===== src/rtl/rv32_trap_pkg.sv =====
// rv32_trap_pkg: shared constants for the M-mode trap sequencer.
//   CSR addresses, trap cause codes, mstatus bit positions and the
//   sequencer state encoding.
package rv32_trap_pkg;

    localparam logic [11:0] CSR_MSTATUS = 12'h300;
    localparam logic [11:0] CSR_MTVEC   = 12'h305;
    localparam logic [11:0] CSR_MEPC    = 12'h341;
    localparam logic [11:0] CSR_MCAUSE  = 12'h342;

    localparam logic [31:0] CAUSE_ECALL_M    = 32'd11;
    localparam logic [31:0] CAUSE_BREAKPOINT = 32'd3;
    localparam logic [31:0] CAUSE_M_EXT_IRQ  = 32'h8000_000B;

    localparam int MSTATUS_MIE  = 3;
    localparam int MSTATUS_MPIE = 7;

    typedef enum logic [1:0] {
        ST_IDLE   = 2'd0,
        ST_DRAIN  = 2'd1,
        ST_COMMIT = 2'd2
    } trap_state_e;

endpackage


===== src/rtl/trap_csr_regs.sv =====
// trap_csr_regs: storage for mstatus (MIE/MPIE), mtvec, mepc, mcause.
//   clk_i, rst_i         : clock, synchronous active-high reset
//   csr_we_i/addr/wdata  : software write port (from WB)
//   csr_rdata_o          : combinational read of csr_addr_i
//   hw_trap_i / hw_mret_i: one-cycle commit strobes from the sequencer
//   hw_epc_i, hw_cause_i : values committed on hw_trap_i
//   mtvec_o, mepc_o, mie_o: current values used for redirect / irq gating
module trap_csr_regs
    import rv32_trap_pkg::*;
#(
    parameter int              XLEN        = 32,
    parameter logic [XLEN-1:0] RESET_MTVEC = '0
) (
    input  logic            clk_i,
    input  logic            rst_i,
    input  logic            csr_we_i,
    input  logic [11:0]     csr_addr_i,
    input  logic [XLEN-1:0] csr_wdata_i,
    output logic [XLEN-1:0] csr_rdata_o,
    input  logic            hw_trap_i,
    input  logic            hw_mret_i,
    input  logic [XLEN-1:0] hw_epc_i,
    input  logic [XLEN-1:0] hw_cause_i,
    output logic [XLEN-1:0] mtvec_o,
    output logic [XLEN-1:0] mepc_o,
    output logic            mie_o
);

    localparam logic [XLEN-1:0] ALIGN_MASK = ~XLEN'(3);

    logic            mie_q, mpie_q;
    logic [XLEN-1:0] mtvec_q, mepc_q, mcause_q;

    // Hardware commit owns mstatus (trap or mret) and mepc/mcause (trap);
    // a software write to any of those in the commit cycle is dropped.
    always_ff @(posedge clk_i) begin
        if (rst_i) begin
            mie_q    <= 1'b0;
            mpie_q   <= 1'b0;
            mtvec_q  <= RESET_MTVEC & ALIGN_MASK;
            mepc_q   <= '0;
            mcause_q <= '0;
        end else begin
            if (csr_we_i) begin
                unique case (csr_addr_i)
                    CSR_MSTATUS: if (!hw_trap_i && !hw_mret_i) begin
                        mie_q  <= csr_wdata_i[MSTATUS_MIE];
                        mpie_q <= csr_wdata_i[MSTATUS_MPIE];
                    end
                    CSR_MTVEC:  mtvec_q <= csr_wdata_i & ALIGN_MASK;
                    CSR_MEPC:   if (!hw_trap_i) mepc_q <= csr_wdata_i & ALIGN_MASK;
                    CSR_MCAUSE: if (!hw_trap_i) mcause_q <= csr_wdata_i;
                    default: ;
                endcase
            end
            if (hw_trap_i) begin
                mepc_q   <= hw_epc_i & ALIGN_MASK;
                mcause_q <= hw_cause_i;
                mpie_q   <= mie_q;
                mie_q    <= 1'b0;
            end else if (hw_mret_i) begin
                mie_q  <= mpie_q;
                mpie_q <= 1'b1;
            end
        end
    end

    always_comb begin
        csr_rdata_o = '0;
        unique case (csr_addr_i)
            CSR_MSTATUS: begin
                csr_rdata_o[MSTATUS_MIE]  = mie_q;
                csr_rdata_o[MSTATUS_MPIE] = mpie_q;
                csr_rdata_o[12:11]        = 2'b11;  // MPP hardwired to M
            end
            CSR_MTVEC:  csr_rdata_o = mtvec_q;
            CSR_MEPC:   csr_rdata_o = mepc_q;
            CSR_MCAUSE: csr_rdata_o = mcause_q;
            default:    csr_rdata_o = '0;
        endcase
    end

    assign mtvec_o = mtvec_q;
    assign mepc_o  = mepc_q;
    assign mie_o   = mie_q;

endmodule


===== src/rtl/trap_sequencer.sv =====
// trap_sequencer: M-mode trap entry / mret sequencer for the RV32I pipe.
//   clk, rst                 : clock, synchronous active-high reset
//   id_valid, id_pc          : live ID instruction and its PC
//   ecall, ebreak, mret      : decode strobes (mutually exclusive)
//   ext_irq                  : level external interrupt, gated by MIE
//   pipe_busy                : older instructions still in EX/MEM/WB
//   csr_we/addr/wdata/rdata  : software CSR port
//   stall, flush             : front-end hold / pipe kill
//   redirect_valid/pc        : fetch redirect, only in the commit cycle
//   mie_o                    : current mstatus.MIE
module trap_sequencer
    import rv32_trap_pkg::*;
#(
    parameter int              XLEN        = 32,
    parameter logic [XLEN-1:0] RESET_MTVEC = '0
) (
    input  logic            clk,
    input  logic            rst,
    input  logic            id_valid,
    input  logic [XLEN-1:0] id_pc,
    input  logic            ecall,
    input  logic            ebreak,
    input  logic            mret,
    input  logic            ext_irq,
    input  logic            pipe_busy,
    input  logic            csr_we,
    input  logic [11:0]     csr_addr,
    input  logic [XLEN-1:0] csr_wdata,
    output logic [XLEN-1:0] csr_rdata,
    output logic            stall,
    output logic            flush,
    output logic            redirect_valid,
    output logic [XLEN-1:0] redirect_pc,
    output logic            mie_o
);

    trap_state_e     state_q;
    logic            is_trap_q;
    logic [XLEN-1:0] cause_q, pc_q;

    logic            mie, evt, evt_trap, commit;
    logic [XLEN-1:0] cause_d, mtvec, mepc;

    // Event priority: enabled interrupt > ecall > ebreak > mret.
    always_comb begin
        evt_trap = 1'b1;
        cause_d  = '0;
        if (ext_irq && mie)  cause_d = XLEN'(CAUSE_M_EXT_IRQ);
        else if (ecall)      cause_d = XLEN'(CAUSE_ECALL_M);
        else if (ebreak)     cause_d = XLEN'(CAUSE_BREAKPOINT);
        else                 evt_trap = 1'b0;
    end

    assign evt = (state_q == ST_IDLE) && id_valid && (evt_trap || mret);

    // IDLE skips DRAIN when nothing is in flight, giving the one-cycle
    // best-case redirect; each busy cycle adds one cycle of DRAIN.
    always_ff @(posedge clk) begin
        if (rst) begin
            state_q   <= ST_IDLE;
            is_trap_q <= 1'b0;
            cause_q   <= '0;
            pc_q      <= '0;
        end else begin
            unique case (state_q)
                ST_IDLE: if (evt) begin
                    is_trap_q <= evt_trap;
                    cause_q   <= cause_d;
                    pc_q      <= id_pc;
                    state_q   <= pipe_busy ? ST_DRAIN : ST_COMMIT;
                end
                ST_DRAIN:  if (!pipe_busy) state_q <= ST_COMMIT;
                ST_COMMIT: state_q <= ST_IDLE;
                default:   state_q <= ST_IDLE;
            endcase
        end
    end

    assign commit         = (state_q == ST_COMMIT);
    assign stall          = evt || (state_q != ST_IDLE);
    assign flush          = commit;
    assign redirect_valid = commit;
    assign redirect_pc    = commit ? (is_trap_q ? mtvec : mepc) : '0;
    assign mie_o          = mie;

    trap_csr_regs #(
        .XLEN        (XLEN),
        .RESET_MTVEC (RESET_MTVEC)
    ) u_csr (
        .clk_i       (clk),
        .rst_i       (rst),
        .csr_we_i    (csr_we),
        .csr_addr_i  (csr_addr),
        .csr_wdata_i (csr_wdata),
        .csr_rdata_o (csr_rdata),
        .hw_trap_i   (commit && is_trap_q),
        .hw_mret_i   (commit && !is_trap_q),
        .hw_epc_i    (pc_q),
        .hw_cause_i  (cause_q),
        .mtvec_o     (mtvec),
        .mepc_o      (mepc),
        .mie_o       (mie)
    );

endmodule


===== config.mk =====
export PLATFORM = asap7
export DESIGN_NAME = trap_sequencer
export DESIGN_NICKNAME = d
export VERILOG_FILES = /design/src/rtl/rv32_trap_pkg.sv /design/src/rtl/trap_csr_regs.sv /design/src/rtl/trap_sequencer.sv
export SDC_FILE = /design/constraint.sdc
export NUM_CORES = 1
export LEC_CHECK = 0
export BUFFER_PORTS_ARGS = -buffer_cell BUFx2_ASAP7_75t_R
export CAP_MARGIN = 40
export CORE_ASPECT_RATIO = 0.9
export CORE_MARGIN = 2.5
export CORE_UTILIZATION = 30
export CORNER = BC
export CTS_BUF_LIST = BUFx16f_ASAP7_75t_R
export CTS_CLUSTER_SIZE = 10
export DETAILED_ROUTE_END_ITERATION = 16
export PLACE_DENSITY = 0.54
export SYNTH_ARGS = -nofsm -noshare
export SYNTH_HDL_FRONTEND = slang
export SYNTH_SLANG_ARGS = --single-unit

===== constraint.sdc =====
# times in ps, capacitances in fF
create_clock -name clk -period 200 [get_ports clk]
set_input_delay 10 -clock clk [delete_from_list [all_inputs] [get_ports clk]]
set_output_delay 10 -clock clk [all_outputs]
set_load 1 [all_outputs]

==> results by group, run 1 <==
Run status
  • Run status: complete, but fails checks
  • Failing checks: setup timing

Timing
  • Final Critical Period: 201 ps
  • Fin. max-slew vios: 0
  • Worst setup margin: -1.39 ps
  • Unrepaired setup endpoints after global routing: yes
  • Max Fclk: 4970 MHz
  • Worst-Margin Slew: 102 ps
  • Slew headroom: 68.1%
  • Period utilisation layout: 101%
  • Setup violators final: 8
  • Fin. Hold Viols: 0
  • Final hold slack: 5.44 ps
  • Setup TNS: -6.01 ps
  • Clock skew: 5.01 ps

Logic synthesis
  • Synthesized instance count: about 910
  • Top cells by area, synth: DFFHQNx1, OA211x2, OA21x2
  • Seq cells post-synth: 129
  • Async S/R FF share, synth: 0%
  • Sequential area share after synthesis: 32.1%
  • Commonest cells post-synth: INVx1, DFFHQNx1, OA211x2, OA21x2, BUFx2
  • Area share of the largest cell type after synthesis: 32.1%
  • Avg Synthesized Cell Area: about 0.13 um2
  • Top-count cell post-synth: INVx1
  • Top_reg_cell synth: DFFHQNx1
  • Yosys warning count: 1
  • Post-synth top area cell: DFFHQNx1
  • Synth Cell Area: 117 um2
  • Unique masters post-synth: 33

Critical path
  • Crit path arrival time: 191 ps
  • Worst Path Max Fanout: 18
  • Crit-path slowest cell: DFFHQNx1
  • CP Launch Type: register
  • CP cell instances: INVx3 > BUFx12f > NAND2x1 > OA211x2 > BUFx3
  • Worst path top cell family by delay: buffers and inverters
  • Buffers plus inverters on the worst setup path: 3
  • CP Data Required Time: between 150 and 200 ps
  • Crit-path max cell delay: roughly 45 ps
  • CP Capture Type: primary output
  • WS Path Type: register to primary output

GRT
  • All-Layer GR Usage: 7.06%
  • Number of global-route vias before repair: 8722
  • Overflow left after global routing: 0
  • First-pass GRT wire length: 5.40 mm
  • Largest net degree at the start of global routing: 38

CTS
  • CTS tree: done
  • H-tree depth: 4
  • Clock root cell: BUFx16f
  • Total CTS buffers: 17
  • CTS Buffer Depth: 2
  • Clock Sink Count: 129
  • Clock transition at path regs: 10 ps
  • Clock latency on the worst-skew pair: ~48 ps

Pwr
  • Comb power frac: roughly 14%
  • Clock power frac: about half
  • Total power: 2.90 mW
  • Leak pwr: 95.9 nW
  • Worst vdd ir: 7.91 mV
  • Psw: 0.712 mW
  • Pwr Density: 19800 mW/mm2
  • Sw frac: 24.6%
  • Pint: 2.19 mW
  • Sequential share of power: a little over a third

Detailed routing
  • Avg WL per Cell: 2.88 um
  • Via Count: 9980
  • Vias/cell: between 7 and 8
  • Starting DRC count in detailed routing: 250
  • Routed length on M3: 1.50 mm
  • Wire length on M2: 1.78 mm
  • Detailed Routing Iterations Pass 1: 4
  • Drt total wl: 3.77 mm
  • Wire length on M4: 354 um
  • Residual DRC: 0
  • Number of routed nets with antenna violations: 0

Cells and area
  • Filler cells: 1912
  • Final core occ: 38.4%
  • Post-synthesis to final-layout area growth: 24.9%
  • Antenna Cells: 0
  • Nets: 1246
  • Fraction of layout cells with a size suffix above 1: 54.3%

Floorplanning
  • Row cnt: 68
  • Die Height: between 20 and 25 um
  • # IOs: about 150
  • Placeable Area: 382 um2
  • Die width: approximately 26 um
  • Initial Util: 30.7%
  • Die area: ~610 um2

Worst hold path
  • Worst min path class: primary input to register

Place
  • Number of buffers added on ports: 148
  • Pre-CTS WS: around 8.4 ps
  • Gp weighted congestion: 0.556
  • Hpwl dp: 2.76 mm

Run
  • Max_cap viols: 0
-- layer usage --
metal,part of all wire [%],global-route usage (%),vias up
M7,0,0,-
M6,0,0,0
M5,3.7,1.88,0
M4,9.4,2.66,86
M3,40,11.6,565
M2,47,18.6,5528
M1,-,-,3801
-- worst min-delay path, stage by stage --
cell and delay (ps):
BUFx2 10, BUFx2 15, AND3x1 11, OA21x2 15
-- registers in the layout, summed over array words and instances (netlist names) --
signal	flops
u_csr.mepc_o	30
u_csr.mie_o	1
u_csr.mpie_q	1
cause_q	3
u_csr.mcause_q	32
pc_q	30
u_csr.mtvec_o	30
state_q	2
-- layout make-up --
type / count / area, um2 / share of cell area [%]
Tap cell: 136 / 3.97 / 2.71
Timing Repair Buffer: 329 / 26.9 / 18.3
Sequential cell: 129 / 37.6 / 25.7
Inverter: 139 / 6.18 / 4.22
Clock inverter: 11 / 0.627 / 0.428
Multi-Input combinational cell: 543 / 64.4 / 44.0
Clock buffer: 21 / 6.74 / 4.60
Tie cell: 2 / 0.0875 / 0.0597
-- metrics by stage --
step / instance area, um2 / instances
global placement: 129 / 1157
CTS: 146 / 1303
detailed placement: 129 / 1157
finish: 147 / 1310
global route: 147 / 1310
floorplan: 117 / 915
-- logic make-up (layout without fill, tap and decap cells) --
group / Yosys count / after routing / synth area share (%)
buf+inv: 241 / 500 / 13.0
simple gates: 230 / 230 / 18.4
flops: 129 / 129 / 32.1
compound gates: 313 / 313 / 36.4
other cells: 1 / 2 / 0.0373
-- placed cells by master (no fill, tap or decap), types with 2 or more instances in the layout --
cell | synthesis | routed
AOI221x1 | 31 | 31
BUFx6f | 9 | 17
OA31x2 | 31 | 31
OAI22x1 | 2 | 2
INVx1 | 138 | 136
BUFx2 | 78 | 225
AND2x2 | 9 | 9
BUFx3 | 10 | 83
DFFHQNx1 | 129 | 128
AO21x2 | 20 | 20
NOR3x1 | 3 | 3
OA21x2 | 79 | 79
AND3x1 | 39 | 39
OR4x1 | 36 | 36
AO222x2 | 29 | 29
OR3x2 | 2 | 2
AO221x1 | 5 | 5
AO21x1 | 7 | 7
OR5x1 | 3 | 3
NAND2x1 | 36 | 35
AOI21x1 | 6 | 6
NOR2x1 | 63 | 63
OR3x1 | 7 | 7
OA211x2 | 97 | 97
TIELOx1 | 1 | 2
OAI21x1 | 5 | 5
BUFx16f | 0 | 21
AND4x1 | 29 | 29
INVx2 | 1 | 12
BUFx12f | 5 | 2
-- power by group through the flow --
stage	registers (mW)	clock network, mW	logic, mW
floorplan	1.05	0	0.260
global route	1.03	1.50	0.440
finish	1.03	1.45	0.421
global placement	1.05	0	0.346
detailed placement	1.05	0	0.347
CTS	1.03	1.46	0.413
-- path summary, 6_finish.rpt --
path / from / endpoint / slack, ps / depth (start not counted)
min reg2reg: u_csr.mtvec_o[29] / u_csr.mtvec_o[29] / 43 / 1
max: cause_q[1] / redirect_pc[20] / -1 / 5
max reg2reg: state_q[0] / u_csr.mepc_o[13] / 12 / 6
min: csr_wdata[17] / u_csr.mcause_q[17] / 5 / 4
-- repair_timing --
action,4_1_cts,5_1_grt
endpoints found under the setup margin,31,31
setup buffers,6,3
hold buffers,105,0
pin swaps,7,3
endpoints found under the hold margin,104,0
gates cloned,3,4
resized for setup,41,15
Note: power is estimated with default switching activity, not from simulation.
==> run 2: changes to the inputs <==
--- a/config.mk
+++ b/config.mk
@@ -6,15 +6,14 @@
 export NUM_CORES = 1
 export LEC_CHECK = 0
 export BUFFER_PORTS_ARGS = -buffer_cell BUFx2_ASAP7_75t_R
-export CAP_MARGIN = 40
 export CORE_ASPECT_RATIO = 0.9
 export CORE_MARGIN = 2.5
-export CORE_UTILIZATION = 30
+export CORE_UTILIZATION = 47
 export CORNER = BC
 export CTS_BUF_LIST = BUFx16f_ASAP7_75t_R
 export CTS_CLUSTER_SIZE = 10
 export DETAILED_ROUTE_END_ITERATION = 16
-export PLACE_DENSITY = 0.54
+export PLACE_DENSITY = 0.74
 export SYNTH_ARGS = -nofsm -noshare
 export SYNTH_HDL_FRONTEND = slang
 export SYNTH_SLANG_ARGS = --single-unit
==> results by group, run 2 (same netlist as run 1, synthesis figures left out) <==
Floorplanning
  • Placeable Area: 242 um2
  • Die Height: ~20 um
  • Die width: 21.7 um
  • Die area: approximately 430 um2
  • Row cnt: 54
  • Initial Util: 48.5%
  • # IOs: 153

Timing
  • Fin. max-slew vios: 0
  • Max Fclk: 4930 MHz
  • Worst-Margin Slew: between 80 and 90 ps
  • Unrepaired setup endpoints after global routing: yes
  • Slew headroom: 73.4%
  • Setup violators final: 21
  • Period utilisation layout: 101%
  • Final Critical Period: 203 ps
  • Final hold slack: 2.30 ps
  • Fin. Hold Viols: 0
  • Worst setup margin: -2.87 ps
  • Clock skew: just under 5 ps

Place
  • Placed Area: around 130 um2
  • Placed Cells: 1118
  • Gp weighted congestion: roughly 0.57
  • Hpwl dp: 2.35 mm
  • Number of buffers added on ports: 148

GRT
  • All-Layer GR Usage: between 8 and 9%
  • First-pass GRT wire length: 4.81 mm
  • Number of global-route vias before repair: ~8600
  • Largest net degree at the start of global routing: between 60 and 70
  • Overflow left after global routing: 0

Cells and area
  • Top reg by flops: u_csr.mcause_q
  • Most frequent cells in the layout: BUFx2, INVx1, DFFHQNx1, OA211x2, OA21x2
  • Area of the multi-input gates: approximately 65 um2
  • Design Area, Final: 143 um2
  • Post-synthesis to final-layout area growth: 22.1%
  • Most common cell after layout, fill and taps aside: BUFx2
  • Final core occ: 59.3%
  • Fraction of layout cells with a size suffix above 1: roughly 54%
  • Antenna Cells: 0
  • Final cell count without fillers: approximately 1300
  • Largest register FFs: 32
  • Reg area: 37.6 um2
  • Nets: 1223
  • Filler cells: 1235

Detailed routing
  • Detailed Routing Iterations Pass 1: 4
  • Drt total wl: 3.25 mm
  • Number of routed nets with antenna violations: 0
  • Wire length on M2: ~1.2 mm
  • Residual DRC: 0
  • Starting DRC count in detailed routing: 280
  • Avg WL per Cell: 2.58 um
  • Wire length on M4: 472 um
  • Vias/cell: 7.85
  • Routed length on M3: about 1.4 mm
  • Top Layer Used: M5
  • Via Count: between 9000 and 10000

CTS
  • Clock Sink Count: approximately 130
  • H-tree depth: 4
  • Total CTS buffers: 17
  • CTS tree: done
  • Clock latency on the worst-skew pair: approximately 47 ps
  • Clock root cell: BUFx16f
  • CTS Buffer Depth: 2
  • Clock transition at path regs: about 11 ps

Critical path
  • WS Path Type: register to primary output
  • Worst Path Max Fanout: 34
  • R2R setup slack: 5 ps
  • CP Data Required Time: 190 ps
  • CP Launch Type: register
  • Crit path arrival time: 193 ps
  • CP Capture Type: primary output

Pwr
  • Worst vdd ir: 11.8 mV
  • Leak pwr: 93.1 nW
  • Pwr Density: 19800 mW/mm2

Run
  • Max_cap viols: 0

Run status
  • Run status: complete, but fails checks
  • Failing checks: setup timing

Worst hold path
  • Worst min path class: primary input to register
==> run 2: report_power, final <==
| part | switching, mW | leakage [nW] | total (mW) | internal [mW] |
|---|---|---|---|---|
| clock | 0.507 | 6.90 | 1.40 | 0.896 |
| combinational | 0.209 | 65.0 | 0.402 | 0.193 |
| sequential | 0.0125 | 21.2 | 1.03 | 1.02 |
| total | 0.728 | 93.1 | 2.83 | 2.11 |
==> run 2: final timing paths <==
path                                         from                end  depth (start not counted)
worst max register to register         state_q[0]   u_csr.mepc_o[24]                          6
worst min register to register  u_csr.mtvec_o[30]  u_csr.mtvec_o[30]                          1
worst min-delay path                csr_wdata[11]  u_csr.mtvec_o[11]                          4
worst max-delay path                   cause_q[1]    redirect_pc[13]                          5
==> run 2: final cells by class <==
class / instances / share of cell area (%)
Timing Repair Buffer: 305 / 17.1
Sequential cell: 129 / 26.3
Tie cell: 2 / 0.0611
Clock inverter: 13 / 0.702
Multi-Input combinational cell: 544 / 45.1
Clock buffer: 19 / 4.25
Tap cell: 108 / 2.20
Inverter: 139 / 4.28
==> run 2: timing repair <==
action                                  CTS  global route
hold endpoints to repair                 99             0
hold buffers                            101             0
gates resized for setup                  10            11
pin swaps                                 1             4
setup buffers                             5             3
endpoints found under the setup margin   33            54
cloned                                    1             1
==> run 2: through the flow <==
step                worst slack (ps)  TNS [ps]  total power, mW
floorplan                       14.4         0             1.31
global placement                12.1         0             1.39
detailed placement              10.3         0             1.40
CTS                            -1.23     -8.55             2.83
global route                   -5.82      -117             2.88
finish                         -2.87     -29.1             2.83
==> run 2: routing by layer <==
| layer | vias to the layer above | global-route usage (%) |
|---|---|---|
| M7 | - | 0 |
| M6 | 0 | 0 |
| M5 | 0 | 3.15 |
| M4 | 104 | 3.60 |
| M3 | 765 | 14.9 |
| M2 | 5255 | 21.0 |
| M1 | 3757 | - |
==> run 2: critical path, stage by stage, from the launching register on <==
cell	delay (ps)
DFFHQNx1	41
INVx2	16
BUFx6f	22
NAND2x1	9
OA211x2	28
BUFx2	15
==> run 3: changes to the inputs <==
--- a/config.mk
+++ b/config.mk
@@ -5,7 +5,7 @@
 export SDC_FILE = /design/constraint.sdc
 export NUM_CORES = 1
 export LEC_CHECK = 0
-export BUFFER_PORTS_ARGS = -buffer_cell BUFx2_ASAP7_75t_R
+export BUFFER_PORTS_ARGS = -buffer_cell BUFx3_ASAP7_75t_R
 export CORE_ASPECT_RATIO = 0.9
 export CORE_MARGIN = 2.5
 export CORE_UTILIZATION = 47
==> constraint.sdc (replaced) <==
# times in ps, capacitances in fF
create_clock -name clk -period 200 [get_ports clk]
set_input_delay 30 -clock clk [delete_from_list [all_inputs] [get_ports clk]]
set_output_delay 30 -clock clk [all_outputs]
set_load 1 [all_outputs]
==> results by group, run 3 (same netlist as run 1, synthesis figures left out) <==
Critical path
  • CP Capture Type: primary output
  • FF-to-FF Start: state_q[0]
  • Reg-to-Reg End: u_csr.mepc_o[20]
  • R2R setup slack: ~4.1 ps
  • CP Launch Type: register
  • WS Path Type: register to primary output
  • Worst path top cell family by delay: buffers and inverters
  • Path depth of the worst reg2reg path: 7
  • Buffers plus inverters on the worst setup path: 3
  • CP cell instances: INVx2 > BUFx4f > NAND2x1 > OA211x2 > BUFx3
  • Crit-path max cell delay: 43 ps
  • Worst Path Max Fanout: 16
  • Crit path arrival time: approximately 200 ps
  • Crit-path slowest cell: DFFHQNx1
  • CP Data Required Time: 170 ps

Timing
  • Max Fclk: 4450 MHz
  • Unrepaired setup endpoints after global routing: yes
  • Slew headroom: 67.7%
  • Worst-Margin Slew: 104 ps
  • Final Critical Period: 225 ps
  • Fin. max-slew vios: 0
  • Setup TNS: -901 ps
  • Worst setup margin: -24.7 ps
  • Fin. Hold Viols: 0
  • Period utilisation layout: 112%
  • Setup violators final: 63
  • Clock skew: ~13 ps
  • Final hold slack: 1.28 ps

CTS
  • Total CTS buffers: 17
  • CTS tree: done
  • CTS Buffer Depth: 2
  • Clock Sink Count: 129
  • Clock transition at path regs: 10 ps
  • Clock root cell: BUFx16f
  • H-tree depth: 4
  • Clock latency on the worst-skew pair: 55 ps

Cells and area
  • Most frequent cells in the layout: BUFx3, INVx1, DFFHQNx1, OA211x2, OA21x2
  • Final cell count without fillers: 1197
  • Top reg by flops: u_csr.mcause_q
  • Antenna Cells: 0
  • Largest register FFs: 32
  • Nets: 1161
  • Fraction of layout cells with a size suffix above 1: 51.2%
  • Design Area, Final: around 140 um2
  • Post-synthesis to final-layout area growth: 21.5%
  • Most common cell after layout, fill and taps aside: BUFx3
  • Final core occ: 59.0%

Place
  • Number of buffers added on ports: about 150
  • Placed Cells: between 1000 and 1500
  • Gp weighted congestion: 0.576
  • Placed Area: 131 um2
  • Hpwl dp: roughly 2.4 mm

GRT
  • Overflow left after global routing: 0
  • All-Layer GR Usage: 8.82%
  • Number of global-route vias before repair: 8496
  • Largest net degree at the start of global routing: 67
  • First-pass GRT wire length: 4.84 mm

Detailed routing
  • Starting DRC count in detailed routing: 279
  • Avg WL per Cell: 2.73 um
  • Drt total wl: 3.27 mm
  • Number of routed nets with antenna violations: 0
  • Detailed Routing Iterations Pass 1: 4
  • Residual DRC: 0
  • Via Count: 9664
  • Routed length on M3: 1.32 mm
  • Wire length on M4: 525 um
  • Vias/cell: 8.07
  • Wire length on M2: 1.20 mm

Floorplanning
  • Die Height: 20.0 um
  • Placeable Area: 242 um2
  • # IOs: 153
  • Die area: between 400 and 500 um2
  • Die width: about 22 um
  • Row cnt: 54
  • Initial Util: 48.5%

Pwr
  • Leak pwr: 97.7 nW
  • Pwr Density: 19400 mW/mm2
  • Worst vdd ir: 11.8 mV

Run status
  • Run status: complete, but fails checks
  • Failing checks: setup timing

Run
  • Max_cap viols: 0

Worst hold path
  • Hold Path End: u_csr.mtvec_o[27]
  • HP Start: csr_wdata[27]
  • Hold depth: 3
  • Worst min path class: primary input to register
## run 3: cell types whose count changed in the layout (fill, tap and decap cells not counted), moves of 3 or more
cell     before  now
BUFx2       242    6
BUFx3        44  197
BUFx6f       17   34
BUFx4f        0    5
AND2x2        9    6
AND2x4        0    3
NAND2x1      33   36
NAND2x2       3    0
## run 3: worst max path at each step
stage | start | end | slack (ps) | cells past startpoint
4_1_cts | state_q[1] | redirect_pc[27] | -20 | 6
3_5_place_dp | csr_addr[5] | csr_rdata[12] | -11 | 7
3_3_place_gp | csr_addr[5] | csr_rdata[12] | -11 | 7
2_1_floorplan | csr_addr[1] | csr_rdata[20] | 14 | 7
5_1_grt | state_q[1] | redirect_pc[27] | -32 | 6
6_report | cause_q[1] | redirect_pc[9] | -25 | 5
## run 3: layout make-up
cell class                 count  area, um2
fill                        1200       99.2
multi-input combinational    543       65.0
sequential                   129       37.6
clock inverter                14       1.06
inverter                     139       6.14
clock buffer                  18       5.77
tap                          108       3.15
timing repair buffer         244       23.7
tie                            2     0.0875
## run 3: what timing repair did
item | 4_1_cts | 5_1_grt
gates resized for setup | 52 | 16
gates cloned | 10 | 0
pin swaps | 32 | 6
setup buffers | 11 | 3
endpoints found under the setup margin | 63 | 94
endpoints found under the hold margin | 2 | 5
hold buffers | 1 | 5
## run 3: worst register-to-register path: cells and delay by family (launching register included)
kind            cells  stage delay, ps
compound gates      3              68
buf+inv             4              71
flops               1              39
## run 3: report_power, final
| part | leakage [nW] | total (mW) | switching, mW | internal [mW] |
|---|---|---|---|---|
| Combinational | 69.9 | 0.383 | 0.199 | 0.184 |
| Sequential | 21.2 | 1.03 | 0.0124 | 1.02 |
| Clock | 6.60 | 1.36 | 0.499 | 0.860 |
| Total | 97.7 | 2.77 | 0.710 | 2.06 |
## run 3: through the flow
step           total power, mW  setup WS (ps)
2_1_floorplan             1.31           13.6
5_1_grt                   2.82          -32.2
4_1_cts                   2.76          -19.5
6_report                  2.77          -24.7
3_5_place_dp              1.42          -11.4
3_3_place_gp              1.41          -10.7
## run 3: per-layer routing
metal | up-vias | part of all wire (%) | track usage, %
M1 | 3630 | - | -
M2 | 5150 | 37 | 20.8
M3 | 764 | 40 | 14.4
M4 | 120 | 16 | 4.43
M5 | 0 | 6.7 | 4.12
M6 | 0 | 0 | 0
M7 | - | 0 | 0
